$ cat src/rtl/gpio_cond_pkg.sv
// Shared types and default constants for the GPIO input conditioner.
package gpio_cond_pkg;

  typedef enum logic [1:0] {
    S_LO      = 2'd0,
    S_WAIT_HI = 2'd1,
    S_HI      = 2'd2,
    S_WAIT_LO = 2'd3
  } db_state_e;

  localparam int unsigned DEF_SYNC_STAGES     = 2;
  localparam int unsigned DEF_DEBOUNCE_CYCLES = 50000;

endpackage : gpio_cond_pkg

$ cat src/rtl/gpio_db_chan.sv
// One debounce channel: pad synchroniser, stability-counter FSM and
// registered rise/fall strobes aligned to the clean-level edge.
module gpio_db_chan
  import gpio_cond_pkg::*;
#(
  parameter int unsigned SYNC_STAGES     = DEF_SYNC_STAGES,
  parameter int unsigned DEBOUNCE_CYCLES = DEF_DEBOUNCE_CYCLES
) (
  input  logic i_clk,
  input  logic i_rst,
  input  logic i_raw,
  input  logic i_bypass,
  output logic o_clean,
  output logic o_rise,
  output logic o_fall
);

  localparam int unsigned      CNT_W    = $clog2(DEBOUNCE_CYCLES + 1);
  localparam logic [CNT_W-1:0] CNT_ONE  = CNT_W'(1);
  localparam logic [CNT_W-1:0] CNT_LAST = CNT_W'(DEBOUNCE_CYCLES - 1);

  logic [SYNC_STAGES-1:0] r_sync;
  logic                   w_sync_q;
  db_state_e              r_state;
  logic [CNT_W-1:0]       r_cnt;
  logic                   r_clean;
  logic                   r_rise;
  logic                   r_fall;

  assign w_sync_q = r_sync[SYNC_STAGES-1];

  // Plain flop chain; stage 0 is the metastability-catching flop.
  always_ff @(posedge i_clk) begin
    if (i_rst) begin
      r_sync <= '0;
    end else begin
      r_sync <= {r_sync[SYNC_STAGES-2:0], i_raw};
    end
  end

  // Counter only runs in the WAIT states and is left before it can exceed
  // DEBOUNCE_CYCLES-1, so it never wraps.
  always_ff @(posedge i_clk) begin
    if (i_rst) begin
      r_state <= S_LO;
      r_cnt   <= '0;
      r_clean <= 1'b0;
      r_rise  <= 1'b0;
      r_fall  <= 1'b0;
    end else begin
      r_rise <= 1'b0;
      r_fall <= 1'b0;
      if (i_bypass) begin
        r_state <= w_sync_q ? S_HI : S_LO;
        r_cnt   <= '0;
        r_clean <= w_sync_q;
        r_rise  <= w_sync_q & ~r_clean;
        r_fall  <= ~w_sync_q & r_clean;
      end else begin
        case (r_state)
          S_LO: begin
            if (w_sync_q) begin
              r_state <= S_WAIT_HI;
              r_cnt   <= CNT_ONE;
            end
          end
          S_WAIT_HI: begin
            if (!w_sync_q) begin
              r_state <= S_LO;
              r_cnt   <= '0;
            end else if (r_cnt == CNT_LAST) begin
              r_state <= S_HI;
              r_cnt   <= '0;
              r_clean <= 1'b1;
              r_rise  <= 1'b1;
            end else begin
              r_cnt <= r_cnt + CNT_ONE;
            end
          end
          S_HI: begin
            if (!w_sync_q) begin
              r_state <= S_WAIT_LO;
              r_cnt   <= CNT_ONE;
            end
          end
          S_WAIT_LO: begin
            if (w_sync_q) begin
              r_state <= S_HI;
              r_cnt   <= '0;
            end else if (r_cnt == CNT_LAST) begin
              r_state <= S_LO;
              r_cnt   <= '0;
              r_clean <= 1'b0;
              r_fall  <= 1'b1;
            end else begin
              r_cnt <= r_cnt + CNT_ONE;
            end
          end
          default: begin
            r_state <= S_LO;
            r_cnt   <= '0;
          end
        endcase
      end
    end
  end

  assign o_clean = r_clean;
  assign o_rise  = r_rise;
  assign o_fall  = r_fall;

endmodule : gpio_db_chan

$ cat src/rtl/gpio_in_debounce.sv
// Pad input conditioner feeding CoreGPIO GPIO_IN: one independent
// synchronise-and-debounce channel per GPIO bit.
module gpio_in_debounce
  import gpio_cond_pkg::*;
#(
  parameter int unsigned IO_NUM          = 2,
  parameter int unsigned SYNC_STAGES     = DEF_SYNC_STAGES,
  parameter int unsigned DEBOUNCE_CYCLES = DEF_DEBOUNCE_CYCLES
) (
  input  logic              PCLK,
  input  logic              PRESET,
  input  logic [IO_NUM-1:0] GPIO_RAW,
  input  logic [IO_NUM-1:0] BYPASS,
  output logic [IO_NUM-1:0] GPIO_CLEAN,
  output logic [IO_NUM-1:0] RISE_STB,
  output logic [IO_NUM-1:0] FALL_STB
);

  for (genvar gi = 0; gi < int'(IO_NUM); gi++) begin : g_chan
    gpio_db_chan #(
      .SYNC_STAGES     (SYNC_STAGES),
      .DEBOUNCE_CYCLES (DEBOUNCE_CYCLES)
    ) u_chan (
      .i_clk    (PCLK),
      .i_rst    (PRESET),
      .i_raw    (GPIO_RAW[gi]),
      .i_bypass (BYPASS[gi]),
      .o_clean  (GPIO_CLEAN[gi]),
      .o_rise   (RISE_STB[gi]),
      .o_fall   (FALL_STB[gi])
    );
  end

endmodule : gpio_in_debounce
$ cat config.mk
export PLATFORM = ihp-sg13g2
export DESIGN_NAME = gpio_in_debounce
export DESIGN_NICKNAME = d
export VERILOG_FILES = /design/src/rtl/gpio_cond_pkg.sv /design/src/rtl/gpio_db_chan.sv /design/src/rtl/gpio_in_debounce.sv
export SDC_FILE = /design/constraint.sdc
export NUM_CORES = 1
export LEC_CHECK = 0
export BUFFER_PORTS_ARGS = -buffer_cell sg13g2_buf_4
export CORE_ASPECT_RATIO = 0.5
export CORE_MARGIN = 17
export CORE_UTILIZATION = 61
export DETAILED_ROUTE_END_ITERATION = 10
export PLACE_DENSITY_LB_ADDON = 0.1
export SLEW_MARGIN = 30
export SYNTH_ARGS = -nofsm -noshare
export SYNTH_HDL_FRONTEND = slang
export SYNTH_HIERARCHICAL = 1
export SYNTH_SLANG_ARGS = --single-unit
$ cat constraint.sdc
create_clock -name PCLK -period 3.3 [get_ports PCLK]
set_clock_uncertainty 0.15 [all_clocks]
set_input_delay 0.495 -clock PCLK [delete_from_list [all_inputs] [get_ports PCLK]]
set_output_delay 0.495 -clock PCLK [all_outputs]
set_load 0.01 [all_outputs]
* After elaboration in Yosys (flattened, before gate mapping) *
Index checks and enable logic that the tools add are counted.

operators by class
  $add $sub $neg = 2
  reduce and logical (&&, ||, !) cells = 12
  bitwise logic cells = 8
  multiplexer cells = 56
  equal/unequal tests = 28

operators with widths
  cell                                                              number
  16-bit two-way mux                                                10
  16-bit case mux with 4 select lines                               2
  16-bit by 1-bit adder with 16-bit output (second input constant)  2
  16-bit == test (second input constant)                            2
  2-bit two-way mux                                                 16
  1-bit two-way mux                                                 24
  3-bit by 2-bit != test with 1-bit output (second input constant)  8
  2-bit case mux with 4 select lines                                2
  3-bit != test (second input constant)                             4
  5-bit AND reduction                                               2
  2-bit == test (second input constant)                             4
  4-bit by 2-bit != test with 1-bit output (second input constant)  2
  4-bit != test (second input constant)                             2
  4-bit AND reduction                                               2
  3-bit nonzero test                                                2
  1-bit AND                                                         4
  2-bit by 1-bit == test with 1-bit output (second input constant)  2
  2-bit logical NOT                                                 2
  2-bit by 1-bit != test with 1-bit output (second input constant)  2
  2-bit != test (second input constant)                             2
  1-bit NOT                                                         4
  1-bit case mux with 2 select lines                                2
  2-bit AND reduction                                               2
  2-bit OR reduction                                                2

word-level totals
  bits in registers = 46
  output and inout port bits = 6

* Depth between registers and ports, before layout *
Gate-level depths: netlist of the first run.

  depth in word-level cells = 5
  gate-level depth with buffers = 6
  depth with buffers taken out = 5

* Modules after synthesis *
The synthesis of the first run kept the hierarchy.

by module, submodules not included
  module                           area each (sq um)  cells an instance  sequential area each (sq um)  instances
  gpio_db_chan (g_chan[1].u_chan)  2443.8             159                1126.7                        1
  gpio_db_chan (g_chan[0].u_chan)  2333.1             152                1126.7                        1

* Worst setup path after synthesis of the first run *
Ideal clock, no wire load.

  path kind = register to register
  start point = register g_chan[0].u_chan.r_cnt[0]
  end point = register g_chan[0].u_chan.r_fall
  arrival = 1.164 ns
  setup time = 0.121 ns
  stages on the path, launching flop included = 6
  period minus slack after synthesis = 1.434 ns
  slack = 1.866 ns
  required time = 3.029 ns
  cells stage by stage = dfrbpq_1 nand4_1 nor4_2 nand3_1 or3_1 a21oi_2

on the way
  longest elaborated chain between the ends = 5

ends and longest elaborated chain
  element                 RTL line            RTL
  start, declared         gpio_db_chan.sv:25  logic [CNT_W-1:0] r_cnt;
  start signal, assigned  gpio_db_chan.sv:77  r_cnt <= r_cnt + CNT_ONE;
  start signal, assigned  gpio_db_chan.sv:96  r_cnt <= r_cnt + CNT_ONE;
  16-bit == test          gpio_db_chan.sv:90  end else if (r_cnt == CNT_LAST) begin
  1-bit two-way mux       gpio_db_chan.sv:90
  1-bit two-way mux       gpio_db_chan.sv:87  if (w_sync_q) begin
  1-bit two-way mux       gpio_db_chan.sv:60  case (r_state)
  1-bit two-way mux       gpio_db_chan.sv:53  if (i_bypass) begin
  end signal, assigned    gpio_db_chan.sv:58  r_fall <= ~w_sync_q & r_clean;
  end, declared           gpio_db_chan.sv:28  logic r_fall;

No other way between the ends.
A chain may end at the register's enable or synchronous reset.

* Worst setup path in the final report of the first run *
Ends and elaborated chain as after synthesis.

==> results of run 1 <==
-- layout make-up --
| class | count | area [um2] |
|---|---|---|
| inverter | 13 | 70.8 |
| fill | 375 | 2200 |
| clock inverter | 2 | 10.9 |
| multi-input combinational | 241 | 2340 |
| tie | 46 | 334 |
| timing repair buffer | 17 | 203 |
| clock buffer | 9 | 131 |
| sequential | 46 | 2250 |
-- final timing paths --
kind | startpoint | to | cells past startpoint
max reg2reg | g_chan[0].u_chan/r_cnt[0] | g_chan[0].u_chan/o_fall | 5
max | g_chan[0].u_chan/r_cnt[0] | g_chan[0].u_chan/o_fall | 5
min | g_chan[0].u_chan/r_sync[0] | g_chan[0].u_chan/r_sync[1] | 1
min reg2reg | g_chan[0].u_chan/r_sync[0] | g_chan[0].u_chan/r_sync[1] | 1
-- power groups by stage --
stage | logic [mW] | registers [mW] | clock network [mW]
after floorplan | 0.0285 | 0.773 | 0
after global placement | 0.0408 | 0.774 | 0
after detailed placement | 0.0417 | 0.774 | 0
after CTS | 0.0420 | 0.764 | 0.226
after global routing | 0.0487 | 0.764 | 0.249
final | 0.0431 | 0.765 | 0.217
-- sequential cells by signal, indices dropped and copies added, names as in the netlist --
signal,count
g_chan.u_chan/r_sync,4
g_chan.u_chan/o_fall,2
g_chan.u_chan/o_clean,2
g_chan.u_chan/r_state,4
g_chan.u_chan/r_cnt,32
g_chan.u_chan/o_rise,2
-- per-layer routing --
metal,routed length [um],share of wire,global-route usage
Metal3,2950,0.39,0.0986
Metal4,453,0.060,0.000614
Metal2,4180,0.55,0.207
Metal5,0,0,0
-- worst register-to-register path, delay by kind of cell, from the launching register on --
family / cells / stage delay [ns]
simple gates: 4 / 1.20
flops: 1 / 0.25
compound gates: 1 / 0.07
-- metrics by stage --
| step | util | power (mW) |
|---|---|---|
| after floorplan | - | 0.802 |
| after detailed placement | 0.690 | 0.816 |
| after global placement | 0.690 | 0.815 |
| final | 0.708 | 1.02 |
| after global routing | 0.708 | 1.06 |
| after CTS | 0.708 | 1.03 |
-- cell families after synthesis --
| kind of cell | count (synthesis) | synth area share |
|---|---|---|
| buf+inv | 22 | 0.0346 |
| flops | 46 | 0.472 |
| other cells | 2 | 0.00304 |
| mux | 4 | 0.0152 |
| simple gates | 152 | 0.296 |
| xor+xnor | 5 | 0.0152 |
| compound gates | 80 | 0.164 |
-- Yosys cell counts (5+ instances only) --
cell / instances / area share
and3_1: 8 / 0.021
or2_1: 5 / 0.0095
nand3_1: 10 / 0.019
nor2b_1: 14 / 0.027
or2_2: 5 / 0.011
nand2_1: 31 / 0.047
nand4_1: 15 / 0.034
o21ai_1: 31 / 0.059
nand2b_1: 12 / 0.023
a22oi_1: 10 / 0.023
a21oi_1: 31 / 0.059
inv_1: 13 / 0.015
dfrbpq_1: 46 / 0.47
nor2_1: 31 / 0.047
==> reports/qor.csv, run 1 <==
stage;metric;value;unit
synthesis;netlist_instances;311;
worst_setup_path;end_kind;register;
grt;track_usage;0.0725;
power;p_leak;155;nW
synthesis;synth.avg_cell_area;15.4;um2
power;ir_worst_vdd;3.00;mV
timing;drv_fanout;0;
drt;wirelength;7590;um
placement;dp_cells;363;
synthesis;synthDistinctLibCells;32;
worst_setup_path;path_max_fanout;7;
worst_setup_path;start_kind;register;
cts;cts_tree;built;
drt;drc;0;
run;drv_cap;0;
timing;hold_slack;0.117;ns
worst_setup_path;crit_path_max_incr_delay;0.37;ns
cts;cts_root_buf;buf_4;
timing;post-route-period-util;0.544;
timing;rsz0062_at_grt;no;
final_layout;most-common-layout-cells;dfrbpq_1 (46), tiehi (46);
timing;worst_slack;1.50;ns
cts;cts_max_level;3;
cts;clk_pin_slew;0.05;ns
timing;drv_slew;0;
timing;slew_headroom;0.830;
drt;via_per_inst;6.26;
min_path;hp-class;register to register;
floorplanning;pin_count;12;
cts;post_cts_resized;0;
final_layout;layout.cells.non_filler;374;
power;p_sw_frac;0.143;
grt;grt_pass1_vias;2231;
drt;first_pass_iters;4;
timing;worst_pin_slew;0.426;ns
floorplanning;die_h;96.6;um
floorplanning;die_x;159;um
drt;drtIter0Drc;216;
grt;grt_max_degree;9;
timing;fmax;557;MHz
cts;clk_latency;0.22;ns
floorplanning;num_rows;16;
placement;post_dp_cell_area;0.00521;mm2
cts;cts.sinks;46;
placement;gp_congestion;0.436;
synthesis;synth_warnings;5;
synthesis;synth_flop_cell;dfrbpq_1;
synthesis;syn-cell-area;0.00478;mm2
final_layout;final_area;0.00535;mm2
worst_setup_path;slowest_stage;nor4_2;
worst_setup_path;worst-r2r-setup-slack;1.50;ns
worst_setup_path;critPathBufInv;0;
final_layout;drive_gt1_frac;0.0882;
worst_setup_path;cp.required;3.25;ns
synthesis;ys_ff_latch;46;
cts;cts_setup_buffers;0;
final_layout;fin_nets;380;
placement;dpl_worst_slack;1.40;ns
run_status;status;complete, no violations;
floorplanning;tap_cells;0;
power;power.internal;0.878;mW
placement;portBuffers;11;
worst_setup_path;crit_arrival;1.75;ns
cts;ctsLongestPathBuffers;2;
timing;setup_viol;0;
timing;tns;0;ns
floorplanning;coreArea;0.00755;mm2
worst_setup_path;cp_cell_sequence;nand4_1 > nor4_2 > nand3_1 > or3_1 > a21oi_2;
timing;period_needed;1.80;ns
power;combPwrFrac;0.042;
drt;wl_per_cell;20.3;um
power;seqPwrFrac;0.746;
floorplanning;initial_core_util;0.633;
floorplanning;fp.dieArea;0.0154;mm2
grt;grt_pass1_wl;13200;um
final_layout;antenna_cells;0;
grt;gr-total-overflow;0;
placement;place_hpwl;5840;um
power;p_sw;0.147;mW
grt;antenna_found_initial;0;
cts;numCtsBuffers;9;
synthesis;ys_seq_area_frac;0.472;
timing;hold_viol;0;
cts;cts_hold_buffers;0;
worst_setup_path;crit_type;register to register;
final_layout;syn_to_final_growth;11.9;%
power;power_density;192;mW/mm2
worst_setup_path;crit_family;simple AND/OR/NAND/NOR gates;
drt;antenna_left;0;
power;clockPowerShare;0.212;
drt;vias;2340;
Note: power is estimated with default switching activity, not from simulation.
==> inputs of run 2 (changes only) <==
--- a/config.mk
+++ b/config.mk
@@ -5,10 +5,10 @@
 export SDC_FILE = /design/constraint.sdc
 export NUM_CORES = 1
 export LEC_CHECK = 0
+export ABC_AREA = 1
 export BUFFER_PORTS_ARGS = -buffer_cell sg13g2_buf_4
-export CORE_ASPECT_RATIO = 0.5
 export CORE_MARGIN = 17
-export CORE_UTILIZATION = 61
+export CORE_UTILIZATION = 60
 export DETAILED_ROUTE_END_ITERATION = 10
 export PLACE_DENSITY_LB_ADDON = 0.1
 export SLEW_MARGIN = 30
==> constraint.sdc (replaced) <==
create_clock -name PCLK -period 1.7 [get_ports PCLK]
set_clock_uncertainty 0.15 [all_clocks]
set_input_delay 0.255 -clock PCLK [delete_from_list [all_inputs] [get_ports PCLK]]
set_output_delay 0.255 -clock PCLK [all_outputs]
set_load 0.01 [all_outputs]
==> run 2 against run 1 <==
  * Setup slack got worse by 1.4 ns
  * Global-route usage down 0.50 points
  * Synthesized cell count is 2.6% lower
==> reports/qor.csv, run 2 <==
stage;metric;value;unit
run_status;status;complete, no violations;
drt;top_layer;Metal5;
placement;dp_cells;367;
placement;portBuffers;11;
timing;worst_slack;0.0761;ns
timing;setup_viol;0;
synthesis;synth_area_leader_cell;dfrbpq_1;
placement;place_hpwl;5180;um
grt;grt_max_degree;9;
min_path;hold_start;GPIO_RAW[0];
floorplanning;die_x;120;um
worst_setup_path;crit_path_max_incr_delay;0.23;ns
power;ir_worst_vdd;2.74;mV
final_layout;syn_to_final_growth;16.4;%
final_layout;most-common-layout-cells;inv_1 (48), dfrbpq_1 (46), tiehi (46), nand2_1 (45), a21oi_1 (28);
grt;gr-total-overflow;0;
synthesis;synth_flop_cell;dfrbpq_1;
final_layout;top_regs;g_chan.u_chan/r_cnt x32, g_chan.u_chan/r_state x4, g_chan.u_chan/r_sync x4;
power;finalPower;2.02;mW
drt;antenna_left;0;
grt;grt_pass1_vias;1990;
floorplanning;initial_core_util;0.626;
power;power_density;390;mW/mm2
final_layout;fin_nets;387;
placement;dpl_worst_slack;0.146;ns
final_layout;largest_reg_flops;32;
power;p_leak;140;nW
final_layout;layout_commonest_cell;inv_1;
drt;wl_per_cell;17.7;um
drt;wirelength;6730;um
cts;ctsLongestPathBuffers;2;
synthesis;synth.area.top_cells;dfrbpq_1 (51%), nand2_1 (7.3%), a21oi_1 (5.7%);
floorplanning;num_rows;22;
worst_setup_path;path_max_fanout;5;
run;drv_cap;0;
floorplanning;coreArea;0.00711;mm2
worst_setup_path;startpoint;g_chan[0].u_chan/r_cnt[0];
final_layout;layout.cells.non_filler;381;
timing;worst_pin_slew;0.303;ns
cts;cts_tree;built;
cts;post_cts_resized;0;
floorplanning;tap_cells;0;
min_path;hp-class;primary input to register;
worst_setup_path;cp_cell_sequence;nand2_2 > nor3_2 > nand4_1 > nor3_2 > nand3_1 > buf_4 > nor2_1 > nand3_1 > nand2_1 > nand2_1 > nand2_2 > a21oi_2;
final_layout;final_area;0.00518;mm2
synthesis;synth_common_cells;dfrbpq_1 (46), inv_1 (46), nand2_1 (45), a21oi_1 (28), nor2_1 (25);
synthesis;synthDistinctLibCells;27;
drt;drtIter0Drc;185;
drt;drc;0;
timing;drv_slew;0;
cts;clk_pin_slew;0.04;ns
floorplanning;fp.dieArea;0.0144;mm2
floorplanning;die_h;120;um
grt;antenna_found_initial;0;
cts;cts_max_level;3;
drt;via_per_inst;5.69;
timing;rsz0062_at_grt;yes;
placement;post_dp_cell_area;0.00499;mm2
worst_setup_path;start_kind;register;
drt;first_pass_iters;4;
final_layout;largest_register;g_chan.u_chan/r_cnt;
floorplanning;pin_count;12;
grt;grt_pass1_wl;10900;um
drt;vias;2169;
final_layout;n_fill_cell;344;
drt;wl_metal4;374;um
synthesis;synth.avg_cell_area;14.7;um2
timing;period_needed;1.62;ns
drt;wl_metal3;2580;um
placement;gp_congestion;0.447;
synthesis;syn-cell-area;0.00445;mm2
final_layout;antenna_cells;0;
synthesis;synth_warnings;5;
synthesis;ys_seq_area_frac;0.507;
timing;drv_fanout;0;
cts;numCtsBuffers;9;
timing;slew_headroom;0.879;
final_layout;drive_gt1_frac;0.0997;
synthesis;ys_ff_latch;46;
worst_setup_path;crit_type;register to register;
drt;drt-metal2-wl;3750;um
cts;cts.sinks;46;
cts;clk_latency;0.23;ns
timing;hold_viol;0;
synthesis;synth.top_cell.area_share;0.507;
synthesis;netlist_instances;303;
worst_setup_path;slowest_stage;dfrbpq_1;
worst_setup_path;cp.required;1.66;ns
cts;cts_root_buf;buf_4;
worst_setup_path;r2r-start;g_chan[0].u_chan/r_cnt[0];
grt;track_usage;0.0675;
worst_setup_path;end_kind;register;
timing;post-route-period-util;0.955;
final_layout;final_util;0.729;
worst_setup_path;crit_arrival;1.59;ns
timing;fmax;616;MHz
==> run 2: cell types whose count changed in the layout (fill, tap and decap cells not counted), moves of 6 or more <==
cell / change
a22oi_1: -6
and3_1: -8
buf_1: +6
inv_1: +33
nand2_1: +14
nand3_1: +8
nand4_1: -8
nor2_1: -6
nor2b_1: -9
nor3_1: +16
nor3_2: +6
o21ai_1: -23
==> run 2: path summary, 6_finish.rpt <==
check / endpoint / slack [ns] / cells after the start
setup / recovery: g_chan[0].u_chan/r_cnt[15] / 0.08 / 12
hold / removal: g_chan[0].u_chan/r_sync[0] / 0.03 / 2
setup reg to reg: g_chan[0].u_chan/r_cnt[15] / 0.08 / 12
hold reg to reg: g_chan[0].u_chan/r_sync[1] / 0.12 / 1
==> run 2: power breakdown <==
group | internal (mW) | switching, mW
logic | 0.0358 | 0.0705
registers | 1.48 | 0.00882
clock network | 0.198 | 0.228
total | 1.71 | 0.308
==> run 2: cell type report <==
| cell class | count | area [um2] | area share |
|---|---|---|---|
| Sequential cell | 46 | 2250 | 0.435 |
| Multi-Input combinational cell | 203 | 1880 | 0.364 |
| Tie cell | 46 | 334 | 0.0645 |
| Timing Repair Buffer | 26 | 294 | 0.0568 |
| Inverter | 49 | 272 | 0.0526 |
| Clock buffer | 9 | 131 | 0.0252 |
| Clock inverter | 2 | 10.9 | 0.00210 |
==> run 2: what timing repair did <==
item                       4_1_cts  5_1_grt
hold buffers                     0        2
setup buffers                    0        1
setup endpoints to repair        0        4
hold endpoints to repair         0        3
==> run 2: cell families (layout without fill, tap and decap cells) <==
logic type,after synthesis,in the layout,share of synthesized area
flops,46,46,0.507
simple gates,150,150,0.298
xor+xnor,5,5,0.0163
compound gates,48,48,0.109
other cells,2,46,0.00326
buf+inv,52,86,0.0669
==> run 2: metal layers <==
layer | up-vias | GRT usage
Metal2 | 944 | 0.192
Metal3 | 72 | 0.0886
Metal1 | 1151 | -
Metal4 | 2 | 0.00231
Metal5 | - | 0
==> run 2: critical path, delay by kind of cell, from the launching register on <==
kind / cells / cell delay (ns)
DFF: 1 / 0.23
and+or+nand+nor: 10 / 0.97
buffers and inverters: 1 / 0.11
AOI/OAI and AO/OA: 1 / 0.05
==> run 2: per-stage QoR <==
| step | hold WS, ns | TNS (ns) |
|---|---|---|
| 3_3_place_gp | 0.0998 | 0 |
| 6_report | 0.0307 | 0 |
| 5_1_grt | 0.00170 | -0.0724 |
| 3_5_place_dp | 0.106 | 0 |
| 4_1_cts | 0.00600 | 0 |
| 2_1_floorplan | 0.0932 | 0 |
